[config.mk]
export PLATFORM = asap7
export DESIGN_NAME = mac_mul_seq_ctrl
export DESIGN_NICKNAME = d
export VERILOG_FILES = /design/src/rtl/mac_mul_seq_ctrl.sv
export SDC_FILE = /design/constraint.sdc
export NUM_CORES = 1
export LEC_CHECK = 0
export ABC_AREA = 0
export BUFFER_PORTS_ARGS = -buffer_cell BUFx2_ASAP7_75t_R
export CAP_MARGIN = 20
export CORE_ASPECT_RATIO = 0.5
export CORE_MARGIN = 2
export CORE_UTILIZATION = 55
export CORNER = BC
export CTS_BUF_LIST = BUFx8_ASAP7_75t_R
export DETAILED_ROUTE_END_ITERATION = 10
export MAX_ROUTING_LAYER = M5
export PLACE_DENSITY = 0.8
export SYNTH_ARGS = -nofsm -noshare
export SYNTH_HDL_FRONTEND = slang
export SYNTH_SLANG_ARGS = --single-unit
[constraint.sdc]
# times in ps, capacitances in fF
create_clock -name clk -period 450 [get_ports clk]
set_clock_uncertainty 20 [all_clocks]
set_input_delay 90 -clock clk [delete_from_list [all_inputs] [get_ports clk]]
set_output_delay 90 -clock clk [all_outputs]
set_load 0.5 [all_outputs]
[src/rtl/mac_mul_seq_ctrl.sv]
// Dot-product sequencer for a 4-lane MAC multiply block: accepts a job, streams
// N operand beats through a one-stage pipeline into a wide accumulator, returns the sum.
module mac_mul_seq_ctrl #(
  parameter int         MAC_CONF_WIDTH = 3,
  parameter int         MAC_MIN_WIDTH  = 8,
  parameter int         MAC_INT_WIDTH  = 5 * MAC_MIN_WIDTH,
  parameter int         ACC_WIDTH      = 48,
  parameter int         LEN_WIDTH      = 16,
  // Encodings of cfg[1:0]; override to match the multiply block's mac_const.vh
  parameter logic [1:0] MAC_SINGLE     = 2'b00,
  parameter logic [1:0] MAC_DUAL       = 2'b01,
  parameter logic [1:0] MAC_QUAD       = 2'b10
) (
  input  logic                        clk,
  input  logic                        rst,
  input  logic                        start_valid,
  output logic                        start_ready,
  input  logic [MAC_CONF_WIDTH-1:0]   start_cfg,
  input  logic [LEN_WIDTH-1:0]        start_len,
  input  logic                        in_valid,
  output logic                        in_ready,
  input  logic [4*MAC_MIN_WIDTH-1:0]  in_a,
  input  logic [MAC_MIN_WIDTH-1:0]    in_b,
  output logic [4*MAC_MIN_WIDTH-1:0]  mul_a,
  output logic [MAC_MIN_WIDTH-1:0]    mul_b,
  output logic [MAC_CONF_WIDTH-1:0]   mul_cfg,
  input  logic [MAC_INT_WIDTH-1:0]    mul_c,
  output logic                        res_valid,
  input  logic                        res_ready,
  output logic [ACC_WIDTH-1:0]        res_data,
  output logic                        res_ovf,
  output logic                        res_err,
  output logic                        busy
);

  typedef enum logic [1:0] {IDLE, RUN, DRAIN, DONE} state_t;

  state_t                      state_reg, state_next;
  logic [MAC_CONF_WIDTH-1:0]   cfg_reg;
  logic [LEN_WIDTH-1:0]        cnt_reg;
  logic [ACC_WIDTH-1:0]        acc_reg;
  logic                        ovf_reg;
  logic                        err_reg;
  logic                        p1_v_reg;
  logic [4*MAC_MIN_WIDTH-1:0]  mul_a_reg;
  logic [MAC_MIN_WIDTH-1:0]    mul_b_reg;
  logic [MAC_CONF_WIDTH-1:0]   mul_cfg_reg;

  logic                        start_fire;
  logic                        beat_fire;
  logic                        start_cfg_ok;
  logic                        last_beat;
  logic [3:0]                  lane_en;
  logic [4*MAC_MIN_WIDTH-1:0]  a_masked;
  logic [ACC_WIDTH:0]          acc_sum;

  assign start_ready = (state_reg == IDLE);
  assign in_ready    = (state_reg == RUN);
  assign res_valid   = (state_reg == DONE);
  assign busy        = (state_reg != IDLE);

  assign start_fire   = start_valid && start_ready;
  assign beat_fire    = in_valid && in_ready;
  assign last_beat    = (cnt_reg == LEN_WIDTH'(1));
  assign start_cfg_ok = (start_cfg[1:0] == MAC_SINGLE) ||
                        (start_cfg[1:0] == MAC_DUAL)   ||
                        (start_cfg[1:0] == MAC_QUAD);

  // Lanes the current config does not use are forced to zero toward the multiplier
  genvar gi;
  generate
    for (gi = 0; gi < 4; gi++) begin : g_lane
      if (gi == 0) begin : g_l0
        assign lane_en[gi] = 1'b1;
      end else if (gi == 1) begin : g_l1
        assign lane_en[gi] = (cfg_reg[1:0] == MAC_DUAL) || (cfg_reg[1:0] == MAC_QUAD);
      end else begin : g_lhi
        assign lane_en[gi] = (cfg_reg[1:0] == MAC_QUAD);
      end
      assign a_masked[gi*MAC_MIN_WIDTH +: MAC_MIN_WIDTH] =
        lane_en[gi] ? in_a[gi*MAC_MIN_WIDTH +: MAC_MIN_WIDTH] : '0;
    end
  endgenerate

  // Top bit of the widened sum is the carry out of the accumulator
  assign acc_sum = {1'b0, acc_reg} + (ACC_WIDTH+1)'(mul_c);

  always_ff @(posedge clk) begin
    if (rst) begin
      state_reg <= IDLE;
    end else begin
      state_reg <= state_next;
    end
  end

  always_comb begin
    state_next = state_reg;
    case (state_reg)
      IDLE: begin
        if (start_fire) begin
          if (!start_cfg_ok || (start_len == '0)) begin
            state_next = DONE;
          end else begin
            state_next = RUN;
          end
        end
      end
      RUN: begin
        if (beat_fire && last_beat) begin
          state_next = DRAIN;
        end
      end
      DRAIN: begin
        state_next = DONE;
      end
      DONE: begin
        if (res_ready) begin
          state_next = IDLE;
        end
      end
      default: begin
        state_next = IDLE;
      end
    endcase
  end

  always_ff @(posedge clk) begin
    if (rst) begin
      cfg_reg     <= '0;
      cnt_reg     <= '0;
      acc_reg     <= '0;
      ovf_reg     <= 1'b0;
      err_reg     <= 1'b0;
      p1_v_reg    <= 1'b0;
      mul_a_reg   <= '0;
      mul_b_reg   <= '0;
      mul_cfg_reg <= '0;
    end else if (start_fire) begin
      cfg_reg  <= start_cfg;
      cnt_reg  <= start_len;
      acc_reg  <= '0;
      ovf_reg  <= 1'b0;
      err_reg  <= !start_cfg_ok;
      p1_v_reg <= 1'b0;
    end else begin
      p1_v_reg <= beat_fire;
      if (beat_fire) begin
        mul_a_reg   <= a_masked;
        mul_b_reg   <= in_b;
        mul_cfg_reg <= cfg_reg;
        cnt_reg     <= cnt_reg - LEN_WIDTH'(1);
      end
      if (p1_v_reg) begin
        acc_reg <= acc_sum[ACC_WIDTH-1:0];
        if (acc_sum[ACC_WIDTH]) begin
          ovf_reg <= 1'b1;
        end
      end
    end
  end

  assign mul_a    = mul_a_reg;
  assign mul_b    = mul_b_reg;
  assign mul_cfg  = mul_cfg_reg;
  assign res_data = acc_reg;
  assign res_ovf  = ovf_reg;
  assign res_err  = err_reg;

endmodule

==> results of run 1 <==
[stage by stage]
step / hold WS [ps] / total power [uW] / cell area [sq um] / worst slack, ps
after global routing: 26.5 / 1100 / 146 / 86.3
after global placement: 25.5 / 676 / 141 / 48.6
final: 26.3 / 1080 / 146 / 93.2
after floorplan: 25.1 / 621 / 127 / 75.9
after detailed placement: 25.8 / 679 / 141 / 44.8
after CTS: 26.3 / 1080 / 146 / 97.0
[cell families after synthesis]
logic type	count (synthesis)	synth area share, %
adders and majority gates	15	1.61
and+or+nand+nor	363	26.3
buffers and inverters	170	7.12
AOI/OAI and AO/OA	297	27.4
DFF	115	26.4
xor gates and xnor gates	88	11.2
[synth_stat cells, drive strengths merged, types with 2 or more instances]
cell type,count
OA211,56
NAND2,32
OA21,46
OR5,4
OA22,2
AND3,63
OR4,13
OR2,33
AND5,5
NOR2,18
OA222,2
OR3,46
AOI211,7
OAI22,2
NAND3,2
AO21,61
XOR2,13
DFFHQN,115
INV,128
AO32,28
OA31,10
AND4,13
AO221,13
AOI21,20
NOR3,4
AND2,130
OAI21,32
BUF,42
AOI22,2
XNOR2,75
MAJ,14
AO22,14
[metal layers]
layer | up-vias | share of wire [%]
M1 | 4027 | -
M2 | 5541 | 34
M3 | 723 | 45
M4 | 199 | 13
M5 | 0 | 8.5
M6 | 0 | 0
M7 | - | 0
[report_power, final]
group          switching, uW  internal (uW)  leakage [uW]  total [uW]
Clock                    203            206       0.00393         409
Combinational            117            121        0.0841         238
Sequential              16.0            414        0.0189         430
[critical path, cell delays in order, from the launching register on]
cell      delay [ps]
DFFHQNx1          41
INVx1             15
AND2x2            18
FAx1              20
OR2x2             21
OA211x2           26
OR4x1             31
AOI21x1           18
OA31x2            31
OA21x2            25
OA211x2           24
OA211x2           21
XNOR2x1           17
AND2x4            16
[how the worst min path moves through the flow]
stage / end / slack [ps] / from / depth (start not counted)
CTS: mul_a[21]$_SDFFE_PP0P_ / 26 / mul_a[21]$_SDFFE_PP0P_ / 2
global placement: mul_a[28]$_SDFFE_PP0P_ / 25 / mul_a[28]$_SDFFE_PP0P_ / 2
global route: mul_a[28]$_SDFFE_PP0P_ / 26 / in_a[28] / 2
detailed placement: mul_a[21]$_SDFFE_PP0P_ / 26 / mul_a[21]$_SDFFE_PP0P_ / 2
floorplan: res_ovf$_SDFFE_PP0P_ / 25 / res_ovf$_SDFFE_PP0P_ / 2
finish: mul_a[21]$_SDFFE_PP0P_ / 26 / mul_a[21]$_SDFFE_PP0P_ / 2
[final cells by class]
cell class | instances | share of cell area (%)
Multi-Input combinational cell | 763 | 57.5
Sequential cell | 115 | 22.9
Timing Repair Buffer | 205 | 10.3
Inverter | 128 | 4.01
Clock buffer | 18 | 2.15
Clock inverter | 14 | 1.59
Tap cell | 78 | 1.55
==> summary.md, run 1 <==
| Metric | Value |
|---|---|
| Worst-Skew Late Latency | `approximately 52 ps` |
| Core Area | `225 sq um` |
| # clock sinks | `115` |
| I/O Pins | `201` |
| DRC viols | `0` |
| Drt initial violations | `between 200 and 300` |
| Routed Antenna Nets | `0` |
| Area contributors post-synth | `DFFHQNx1 26%, AND2x2 8.8%, XNOR2x2 8.7%` |
| Crit path capture | `res_data[44]$_SDFFE_PP0P_` |
| Root buf cell | `BUFx8` |
| Port Buf Inserts | `200` |
| Most Crowded Layer GR | `M2` |
| Area leader, netlist | `DFFHQNx1` |
| R2R cell count | `13` |
| Synth top area share | `26.4%` |
| Finished Layout Cells | `~1300` |
| Synth Area per Inst | `0.121 sq um` |
| Fmax | `2800 MHz` |
| Asr flop ratio synth | `0%` |
| Status | `finished clean` |
| GR Util M2 | `21.2%` |
| Rel. slew slack | `between 40% and 50%` |
| Final WL | `~3300 microns` |
| Die height | `14.7 microns` |
| Die ar. | `about 380 sq um` |
| CTS Buf Count | `17` |
| Yosys warnings | `1` |
| M2 WL | `around 1100 microns` |
| Worst-path clk slew | `14 ps` |
| WL/cell | `2.49 microns` |
| Critical path type | `flop to flop` |
| Row Count | `39` |
| Crit Path Max Fanout | `5` |
| Vias per cell | `7.94` |
| VDD IR-drop max | `between 0.002 and 0.003 V` |
| Drt pass-1 iters | `4` |
| GR Layer Usage M3 | `19.8%` |
| Grt M4 use | `4.89%` |
| Max Cap Violations | `0` |
| Nets | `1335` |
| Starting Density | `between 50% and 60%` |
| Htree depth | `4` |
| Post-Syn Area | `127 sq um` |
| Post-cts gate resize count | `0` |
| Maximum number of pins on one net before global-route repair | `66` |
| Post-synthesis cell type count | `46` |
| Post CTS Setup Buffer Count | `0` |
| Clock buffer depth | `2` |
| Area growth from synthesis to layout | `15.5%` |
| Die X-Extent | `25.5 microns` |
| CTS tree | `built` |
| Syn Inst Count | `approximately 1000` |
| PwrDens | `~7400 nW/um^2` |
| Register area share after synthesis | `26.4%` |
| Layout cell share with drive strength beyond 1 | `51.2%` |
| Fill count | `around 1200` |
| Largest register FFs | `48` |
| Critical path arrival | `between 300 and 400 ps` |
| RSZ-0062 raised after global routing | `false` |
| Setup TNS | `0 ps` |
| Vias in the first global route | `10037` |
| Seq cells post-synth | `roughly 120` |
| Count of endpoints failing setup in the final report | `0` |
| Ys flop type | `DFFHQNx1` |
| Syn nets | `around 1200` |
| Worst Tran Pin Value | `191 ps` |
| Min cycle time layout | `357 ps` |
| Min-delay worst type | `flop to flop` |
| R2R Path Start | `res_data[0]$_SDFFE_PP0P_` |
| M4 routed WL | `416 microns` |
| Worst setup EP type | `flop` |
| Startpoint Class | `flop` |
| Commonest non-fill, non-tap cell in the layout | `BUFx2` |
| Crit share post-route | `79.3%` |
| Slew Viols, Final | `0` |
| M3 WL post-DR | `between 1000 and 1500 microns` |
| Utilization after layout | `about two thirds` |
| Sequential cell area | `33.5 sq um` |
| Worst path required time | `469 ps` |
| Crit. Startpoint | `res_data[0]$_SDFFE_PP0P_` |
| Final HPWL from detailed placement | `2620 microns` |
| Gpl congestion | `0.642` |
| Most frequent cells in the layout | `200 x BUFx2, 127 x AND2x2, 115 x DFFHQNx1, 111 x INVx1, 69 x XNOR2x2` |
| GRT Overall Usage | `13.6%` |
| Grt ovf | `0` |
| Reg2reg end | `res_data[44]$_SDFFE_PP0P_` |
| P_leak | `approximately 0.11 uW` |
| Hold Violations, Final | `0` |
| Cts hold-fix bufs | `0` |
| Reg2Reg Setup Slack | `93 ps` |
| Vias post-DR | `10490` |
| Antenna cells | `0` |
| DP Cell Count | `around 1300` |
| Multi-input logic area | `roughly 84 sq um` |
| First-pass GRT wire length | `5030 microns` |
(Power assumes the default switching activity.)
==> run 2: changes to the inputs <==
--- a/config.mk
+++ b/config.mk
@@ -5,17 +5,17 @@
 export SDC_FILE = /design/constraint.sdc
 export NUM_CORES = 1
 export LEC_CHECK = 0
-export ABC_AREA = 0
+export ABC_AREA = 1
 export BUFFER_PORTS_ARGS = -buffer_cell BUFx2_ASAP7_75t_R
 export CAP_MARGIN = 20
 export CORE_ASPECT_RATIO = 0.5
 export CORE_MARGIN = 2
-export CORE_UTILIZATION = 55
+export CORE_UTILIZATION = 53
 export CORNER = BC
 export CTS_BUF_LIST = BUFx8_ASAP7_75t_R
 export DETAILED_ROUTE_END_ITERATION = 10
 export MAX_ROUTING_LAYER = M5
-export PLACE_DENSITY = 0.8
+export PLACE_DENSITY = 0.79
 export SYNTH_ARGS = -nofsm -noshare
 export SYNTH_HDL_FRONTEND = slang
 export SYNTH_SLANG_ARGS = --single-unit
==> constraint.sdc (replaced) <==
# times in ps, capacitances in fF
create_clock -name clk -period 320 [get_ports clk]
set_clock_uncertainty 20 [all_clocks]
set_input_delay 64 -clock clk [delete_from_list [all_inputs] [get_ports clk]]
set_output_delay 64 -clock clk [all_outputs]
set_load 0.5 [all_outputs]
==> run 2 against run 1 <==
Non-clock buffer count rose by 5. Worst setup slack got worse by 49 ps. Global-route usage fell by 0.63 points. Die area rose by 13%. Sequential share of layout area fell by 2.3 points. Total power rose by 59%. Critical endpoint unchanged. Highest routed layer unchanged.
==> summary.md, run 2 <==
| Metric | Value |
|---|---|
| RSZ-0062 raised after global routing | `false (unchanged)` |
| Slew Viols, Final | `0 (unchanged)` |
| Synth top cells by count | `177 x INVx1, 144 x AOI21x1, 126 x NAND2x1, 126 x NOR2x1, 124 x OA21x2 (was 127 x AND2x2, 115 x DFFHQNx1, 111 x INVx1, 69 x XNOR2x2, 62 x AND3x1)` |
| Min-delay worst type | `input pin to flop (was flop to flop)` |
| Worst Tran Pin Value | `164 ps (was 191 ps)` |
| Setup TNS | `0 ps (unchanged)` |
| DP Cell Count | `1501 (was 1289)` |
| Seq cells post-synth | `115 (unchanged)` |
| WL/cell | `2.29 microns (was 2.49 microns)` |
| Vias post-DR | `11256 (was 10490)` |
| Drt initial violations | `172 (was 298)` |
| Worst path required time | `335 ps (was 469 ps)` |
| Top-count cell post-synth | `INVx1 (was AND2x2)` |
| Finished Layout Cells | `1533 (was 1321)` |
| Antenna cells | `0 (unchanged)` |
| VDD IR-drop max | `0.00472 V (was 0.00281 V)` |
| Post CTS Setup Buffer Count | `0 (unchanged)` |
| Most frequent cells in the layout | `200 x BUFx2, 178 x INVx1, 144 x AOI21x1, 126 x NAND2x1, 126 x NOR2x1 (was 200 x BUFx2, 127 x AND2x2, 115 x DFFHQNx1, 111 x INVx1, 69 x XNOR2x2)` |
| Die height | `15.6 microns (was 14.7 microns)` |
| Most Frequent Cell on Critical Path | `NAND2x2 (was OA211x2)` |
| P_leak | `0.111 uW (was 0.107 uW)` |
| M3 WL post-DR | `1710 microns (was 1490 microns)` |
| I/O Pins | `201 (unchanged)` |
| Fmax | `3620 MHz (was 2800 MHz)` |
| Crit share post-route | `86.3% (was 79.3%)` |
| Cts hold-fix bufs | `0 (unchanged)` |
| Largest stage delay, worst path | `39 ps (was 41 ps)` |
| Commonest non-fill, non-tap cell in the layout | `BUFx2 (unchanged)` |
| Clock buffer depth | `2 (unchanged)` |
| Crit Path Max Fanout | `4 (was 5)` |
| DRC viols | `0 (unchanged)` |
| Root buf cell | `BUFx8 (unchanged)` |
| Slowest CP cell | `DFFHQNx1 (unchanged)` |
| Synth Area per Inst | `0.115 sq um (was 0.121 sq um)` |
| Register area share after synthesis | `23.5% (was 26.4%)` |
| Area growth from synthesis to layout | `14.2% (was 15.5%)` |
| Fraction of the mapped netlist area in simple logic gates | `25.5% (was 26.3%)` |
| Grt ovf | `0 (unchanged)` |
| Final WL | `3520 microns (was 3290 microns)` |
| CTS tree | `built (unchanged)` |
| Gpl congestion | `0.691 (was 0.642)` |
| # clock sinks | `115 (unchanged)` |
| Layout cell share with drive strength beyond 1 | `38.9% (was 51.2%)` |
| Largest family of logic cells by synthesized area | `compound AO/OA/AOI/OAI gates (unchanged)` |
| Startpoint Class | `flop (unchanged)` |
| First-pass GRT wire length | `5440 microns (was 5030 microns)` |
| Post-Syn Area | `143 sq um (was 127 sq um)` |
| Area leader, netlist | `DFFHQNx1 (unchanged)` |
| Rel. slew slack | `48.9% (was 40.4%)` |
| Nets | `1541 (was 1335)` |
| Drt pass-1 iters | `4 (unchanged)` |
| Worst-Skew Late Latency | `52 ps (about the same)` |
| Syn Inst Count | `1245 (was 1048)` |
| Final HPWL from detailed placement | `2910 microns (was 2620 microns)` |
| Core Area | `263 sq um (was 225 sq um)` |
| Vias per cell | `7.34 (was 7.94)` |
| Die ar. | `425 sq um (was 376 sq um)` |
| Htree depth | `4 (unchanged)` |
| GRT Overall Usage | `13.0% (was 13.6%)` |
| Post-synthesis adder-cell area fraction | `0.143% (was 1.61%)` |
| Hold Violations, Final | `0 (unchanged)` |
| Die X-Extent | `27.2 microns (was 25.5 microns)` |
| Post-synthesis cell type count | `39 (was 46)` |
| Worst-path clk slew | `14 ps (about the same)` |
| Count of endpoints failing setup in the final report | `0 (unchanged)` |
| Critical path type | `flop to flop (unchanged)` |
| Final instance area | `163 sq um (was 146 sq um)` |
| Worst path bufs/invs | `3 (was 1)` |
| Asr flop ratio synth | `0% (unchanged)` |
| Area contributors post-synth | `DFFHQNx1 23%, AOI21x1 12%, OA21x2 8.9% (was DFFHQNx1 26%, AND2x2 8.8%, XNOR2x2 8.7%)` |
| Critical path arrival | `291 ps (was 376 ps)` |
| Largest register FFs | `48 (unchanged)` |
| Port Buf Inserts | `200 (unchanged)` |
| M4 routed WL | `360 microns (was 416 microns)` |
| Row Count | `42 (was 39)` |
| Starting Density | `54.4% (was 56.3%)` |
| Critical path cell sequence | `INVx2 -> NAND2x1 -> INVx1 -> FAx1 -> INVx1 -> NAND3x1 -> NAND2x2 -> NAND2x2 -> NOR2x1 -> OAI21x1 -> NAND2x2 -> AOI21x1 -> OAI21x1 -> AOI21x1 (was INVx1 -> AND2x2 -> FAx1 -> OR2x2 -> OA211x2 -> OR4x1 -> AOI21x1 -> OA31x2 -> OA21x2 -> OA211x2 -> OA211x2 -> XNOR2x1 -> AND2x4)` |
| Routed Antenna Nets | `0 (unchanged)` |
| Fill count | `1427 (was 1199)` |
| Synth top area share | `23.5% (was 26.4%)` |
| Placed Area | `158 sq um (was 141 sq um)` |
| Max Cap Violations | `0 (unchanged)` |
| Worst setup EP type | `flop (unchanged)` |
| PwrDens | `10500 nW/um^2 (was 7360 nW/um^2)` |
| Status | `finished clean (unchanged)` |
| Maximum number of pins on one net before global-route repair | `63 (was 66)` |
| M2 WL | `1230 microns (was 1110 microns)` |
| Post-cts gate resize count | `0 (unchanged)` |
| Compound-gate portion of the synthesized area | `33.0% (was 27.4%)` |
| CTS Buf Count | `17 (unchanged)` |
| Yosys warnings | `1 (unchanged)` |
| Post-synthesis xor/xnor area fraction | `8.99% (was 11.2%)` |
| Ys flop type | `DFFHQNx1 (unchanged)` |
| Min cycle time layout | `276 ps (was 357 ps)` |
| Syn nets | `1350 (was 1153)` |
| Vias in the first global route | `10652 (was 10037)` |
| Delay-heaviest family, CP | `simple AND/OR/NAND/NOR gates (was compound AO/OA/AOI/OAI gates)` |
run 2: cell types whose count changed in the layout (fill, tap and decap cells not counted), sizes merged, moves of 45 or more:
cell   delta
OR3      -46
AND2    -100
NAND2   +111
OA21     +78
OAI21    +49
OA211    -45
XNOR2    -50
AOI21   +124
NOR2    +140
INV      +82
AND3     -45
run 2: final cells by class:
cell class	count	area [sq um]	share of cell area, %
multi-input cells	883	96.7	59.2
flip-flops and latches	115	33.5	20.5
repair buffers	210	15.5	9.50
inverters	209	9.71	5.95
clock buffers	17	2.97	1.82
well taps	84	2.45	1.50
clock inverters	15	2.36	1.45
run 2: cell families after synthesis:
group	count (synthesis)
compound gates	427
simple gates	376
buf+inv	247
flops	115
xor+xnor	79
fa+ha+maj	1
run 2: final timing paths:
kind	from	slack, ps	cells after the start	to
max	res_data[0]$_SDFFE_PP0P_	44	14	res_data[44]$_SDFFE_PP0P_
min	in_a[24]	6	2	mul_a[24]$_SDFFE_PP0P_
max reg2reg	res_data[0]$_SDFFE_PP0P_	44	14	res_data[44]$_SDFFE_PP0P_
min reg2reg	res_ovf$_SDFFE_PP0P_	17	1	res_ovf$_SDFFE_PP0P_
run 2: per-layer routing:
| layer | share of wire, % | global-route usage [%] |
|---|---|---|
| M4 | 10 | 3.60 |
| M7 | 0 | - |
| M5 | 6.3 | 3.78 |
| M2 | 35 | 20.6 |
| M3 | 49 | 20.4 |
| M6 | 0 | - |
run 2: metrics by stage:
step	utilization, %	total power, uW	setup WS [ps]	hold WS, ps
3_5_place_dp	60.1	1170	10.3	16.7
3_3_place_gp	60.1	1160	15.1	16.2
2_1_floorplan	-	1060	45.7	15.1
6_report	62.2	1720	43.7	5.87
4_1_cts	62.2	1720	44.4	2.44
5_1_grt	62.2	1770	33.8	2.54
run 2: report_power, final:
group          total (uW)  internal, uW  switching, uW
Clock                 566           276            289
Sequential            629           600           28.4
Combinational         523           232            291
Total                1720          1110            608
run 2: worst reg2reg max path, delay by kind of cell (launching register included):
kind / cells / stage delay [ps]
simple gates: 6 / 89
compound gates: 4 / 48
fa+ha+maj: 1 / 31
flops: 1 / 39
buf+inv: 3 / 36
==> run 3: changes to the inputs <==
--- a/config.mk
+++ b/config.mk
@@ -8,14 +8,16 @@
 export ABC_AREA = 1
 export BUFFER_PORTS_ARGS = -buffer_cell BUFx2_ASAP7_75t_R
 export CAP_MARGIN = 20
+export CELL_PAD_IN_SITES_DETAIL_PLACEMENT = 0
+export CELL_PAD_IN_SITES_GLOBAL_PLACEMENT = 1
 export CORE_ASPECT_RATIO = 0.5
 export CORE_MARGIN = 2
-export CORE_UTILIZATION = 53
+export CORE_UTILIZATION = 41
 export CORNER = BC
 export CTS_BUF_LIST = BUFx8_ASAP7_75t_R
 export DETAILED_ROUTE_END_ITERATION = 10
 export MAX_ROUTING_LAYER = M5
-export PLACE_DENSITY = 0.79
+export PLACE_DENSITY = 0.8
 export SYNTH_ARGS = -nofsm -noshare
 export SYNTH_HDL_FRONTEND = slang
 export SYNTH_SLANG_ARGS = --single-unit
==> run 3 against run 2 <==
Sequential share of layout area barely moved. Count of clock-buffer cells in the layout rose by 2. Hold slack improved by 1.1 ps. First-iteration DRC count rose by 21%. Non-clock buffer count rose by 2. Core utilization fell by 14 points. Clock power fell by 3.7%. Cell count rose by 2.5%. Global-route usage fell by 1.8 points. Worst setup slack improved by 2.3 ps. Critical path depth did not move. Via count fell by 0.37%. Critical path type unchanged. Largest power group unchanged.
==> summary.md, run 3 (synthesis results as in run 2) <==
| Metric | Value |
|---|---|
| Largest register FFs | `48 (unchanged)` |
| Worst Tran Pin Value | `176 ps (was 164 ps)` |
| Htree depth | `4 (unchanged)` |
| Worst-Skew Late Latency | `50 ps (was 52 ps)` |
| R2R cell count | `14 (unchanged)` |
| Commonest non-fill, non-tap cell in the layout | `BUFx2 (unchanged)` |
| Rel. slew slack | `45.1% (was 48.9%)` |
| Finished Layout Cells | `1571 (was 1533)` |
| Worst setup EP type | `flop (unchanged)` |
| Power Total | `1700 uW (was 1720 uW)` |
| Port Buf Inserts | `200 (unchanged)` |
| I/O Pins | `201 (unchanged)` |
| Starting Density | `41.9% (was 54.4%)` |
| M3 WL post-DR | `1780 microns (was 1710 microns)` |
| M4 routed WL | `324 microns (was 360 microns)` |
| Fmax | `3650 MHz (was 3620 MHz)` |
| Root buf cell | `BUFx8 (unchanged)` |
| Die height | `17.2 microns (was 15.6 microns)` |
| Cts hold-fix bufs | `0 (unchanged)` |
| Min cycle time layout | `274 ps (was 276 ps)` |
| Row Count | `48 (was 42)` |
| Fill count | `1838 (was 1427)` |
| RSZ-0062 raised after global routing | `false (unchanged)` |
| Most Frequent Cell on Critical Path | `NAND2x1 (was NAND2x2)` |
| Drt pass-1 iters | `4 (unchanged)` |
| Startpoint Class | `flop (unchanged)` |
| Maximum number of pins on one net before global-route repair | `63 (unchanged)` |
| First-pass GRT wire length | `5750 microns (was 5440 microns)` |
| GRT Overall Usage | `11.1% (was 13.0%)` |
| Count of endpoints failing setup in the final report | `0 (unchanged)` |
| Crit path depth | `14 (unchanged)` |
| Status | `finished clean (unchanged)` |
| DP Cell Count | `1540 (was 1501)` |
| Drt initial violations | `208 (was 172)` |
| Vias in the first global route | `10670 (was 10652)` |
| CTS tree | `built (unchanged)` |
| Critical path type | `flop to flop (unchanged)` |
| M2 WL | `1390 microns (was 1230 microns)` |
| Layout cell share with drive strength beyond 1 | `39.0% (was 38.9%)` |
| Vias post-DR | `11214 (was 11256)` |
| Worst path required time | `334 ps (was 335 ps)` |
| Worst-path clk slew | `14 ps (about the same)` |
| WL/cell | `2.38 microns (was 2.29 microns)` |
| # clock sinks | `115 (unchanged)` |
| Clock buffer depth | `2 (unchanged)` |
| DRC viols | `0 (unchanged)` |
| Die X-Extent | `30.4 microns (was 27.2 microns)` |
| Final HPWL from detailed placement | `3110 microns (was 2910 microns)` |
| Min-delay worst type | `input pin to flop (unchanged)` |
| Final WL | `3740 microns (was 3520 microns)` |
| Die ar. | `523 sq um (was 425 sq um)` |
| Slowest CP cell | `DFFHQNx1 (unchanged)` |
| Routed Antenna Nets | `0 (unchanged)` |
| Crit Path Max Fanout | `4 (unchanged)` |
| Crit share post-route | `85.6% (was 86.3%)` |
| Post CTS Setup Buffer Count | `0 (unchanged)` |
| PwrDens | `10400 nW/um^2 (was 10500 nW/um^2)` |
| Worst path bufs/invs | `3 (unchanged)` |
| P_leak | `0.111 uW (about the same)` |
| Critical path arrival | `288 ps (was 291 ps)` |
| Grt ovf | `0 (unchanged)` |
| Setup TNS | `0 ps (unchanged)` |
| CTS Buf Count | `17 (unchanged)` |
| Largest stage delay, worst path | `39 ps (about the same)` |
| Core Area | `342 sq um (was 263 sq um)` |
| Area growth from synthesis to layout | `14.4% (was 14.2%)` |
| Hold path cells | `2 (unchanged)` |
| Most frequent cells in the layout | `200 x BUFx2, 178 x INVx1, 144 x AOI21x1, 126 x NAND2x1, 126 x NOR2x1 (unchanged)` |
| Gpl congestion | `0.631 (was 0.691)` |
| Antenna cells | `0 (unchanged)` |
| Hold Violations, Final | `0 (unchanged)` |
| Delay-heaviest family, CP | `simple AND/OR/NAND/NOR gates (unchanged)` |
| Max Cap Violations | `0 (unchanged)` |
| Critical path cell sequence | `INVx2 -> NAND2x1 -> INVx1 -> FAx1 -> INVx1 -> NAND3x1 -> NAND2x2 -> NAND2x2 -> NOR2x1 -> NAND2x1 -> NAND2x1 -> AOI21x1 -> XOR2x1 -> AOI21x1 (was INVx2 -> NAND2x1 -> INVx1 -> FAx1 -> INVx1 -> NAND3x1 -> NAND2x2 -> NAND2x2 -> NOR2x1 -> OAI21x1 -> NAND2x2 -> AOI21x1 -> OAI21x1 -> AOI21x1)` |
| Vias per cell | `7.14 (was 7.34)` |
| Post-cts gate resize count | `0 (unchanged)` |
| Nets | `1543 (was 1541)` |
| VDD IR-drop max | `0.00439 V (was 0.00472 V)` |
| Slew Viols, Final | `0 (unchanged)` |
run 3: stage by stage:
| stage | hold WS [ps] | setup slack, ps | cell area [sq um] | util (%) |
|---|---|---|---|---|
| after floorplan | 15.1 | 45.7 | 143 | - |
| after global routing | 3.57 | 34.3 | 164 | 47.9 |
| after global placement | 16.5 | 13.6 | 159 | 46.6 |
| after CTS | 1.70 | 47.3 | 164 | 47.9 |
| final | 6.99 | 46.1 | 164 | 47.9 |
| after detailed placement | 16.8 | 12.2 | 159 | 46.6 |
run 3: worst reg2reg max path: cells and delay by family, from the launching register on:
family / cells / stage delay, ps
AND/OR/NAND/NOR: 7 / 102
adder cells (fa/ha/maj): 1 / 31
flip-flops: 1 / 39
buffers and inverters: 3 / 36
XOR/XNOR: 1 / 9
AO/OA/AOI/OAI: 2 / 24
run 3: path summary, 6_finish.rpt:
check / to / slack [ps] / start
setup / recovery: res_data[36]$_SDFFE_PP0P_ / 46 / res_data[0]$_SDFFE_PP0P_
hold / removal: mul_a[19]$_SDFFE_PP0P_ / 7 / in_a[19]
setup reg to reg: res_data[36]$_SDFFE_PP0P_ / 46 / res_data[0]$_SDFFE_PP0P_
hold reg to reg: res_ovf$_SDFFE_PP0P_ / 17 / res_ovf$_SDFFE_PP0P_
run 3: routing by layer:
layer | GRT usage, % | vias to the layer above | share of wire (%)
M1 | - | 4415 | -
M2 | 18.4 | 6003 | 37
M3 | 16.9 | 622 | 48
M4 | 2.82 | 174 | 8.7
M5 | 3.61 | 0 | 6.4
M6 | - | 0 | 0
M7 | - | - | 0
run 3: power breakdown:
| group | total (uW) | switching (uW) | leakage, uW | internal [uW] |
|---|---|---|---|---|
| combinational | 527 | 292 | 0.0888 | 234 |
| sequential | 629 | 28.3 | 0.0189 | 601 |
| clock | 545 | 256 | 0.00364 | 289 |
| total | 1700 | 576 | 0.111 | 1120 |
run 3: layout make-up:
class,instances,area (sq um),area share [%]
tap,121,3.53,2.16
multi-input combinational,883,96.7,59.1
inverter,209,9.71,5.94
timing repair buffer,212,15.7,9.59
clock inverter,12,1.02,0.624
clock buffer,19,3.32,2.03
sequential,115,33.5,20.5
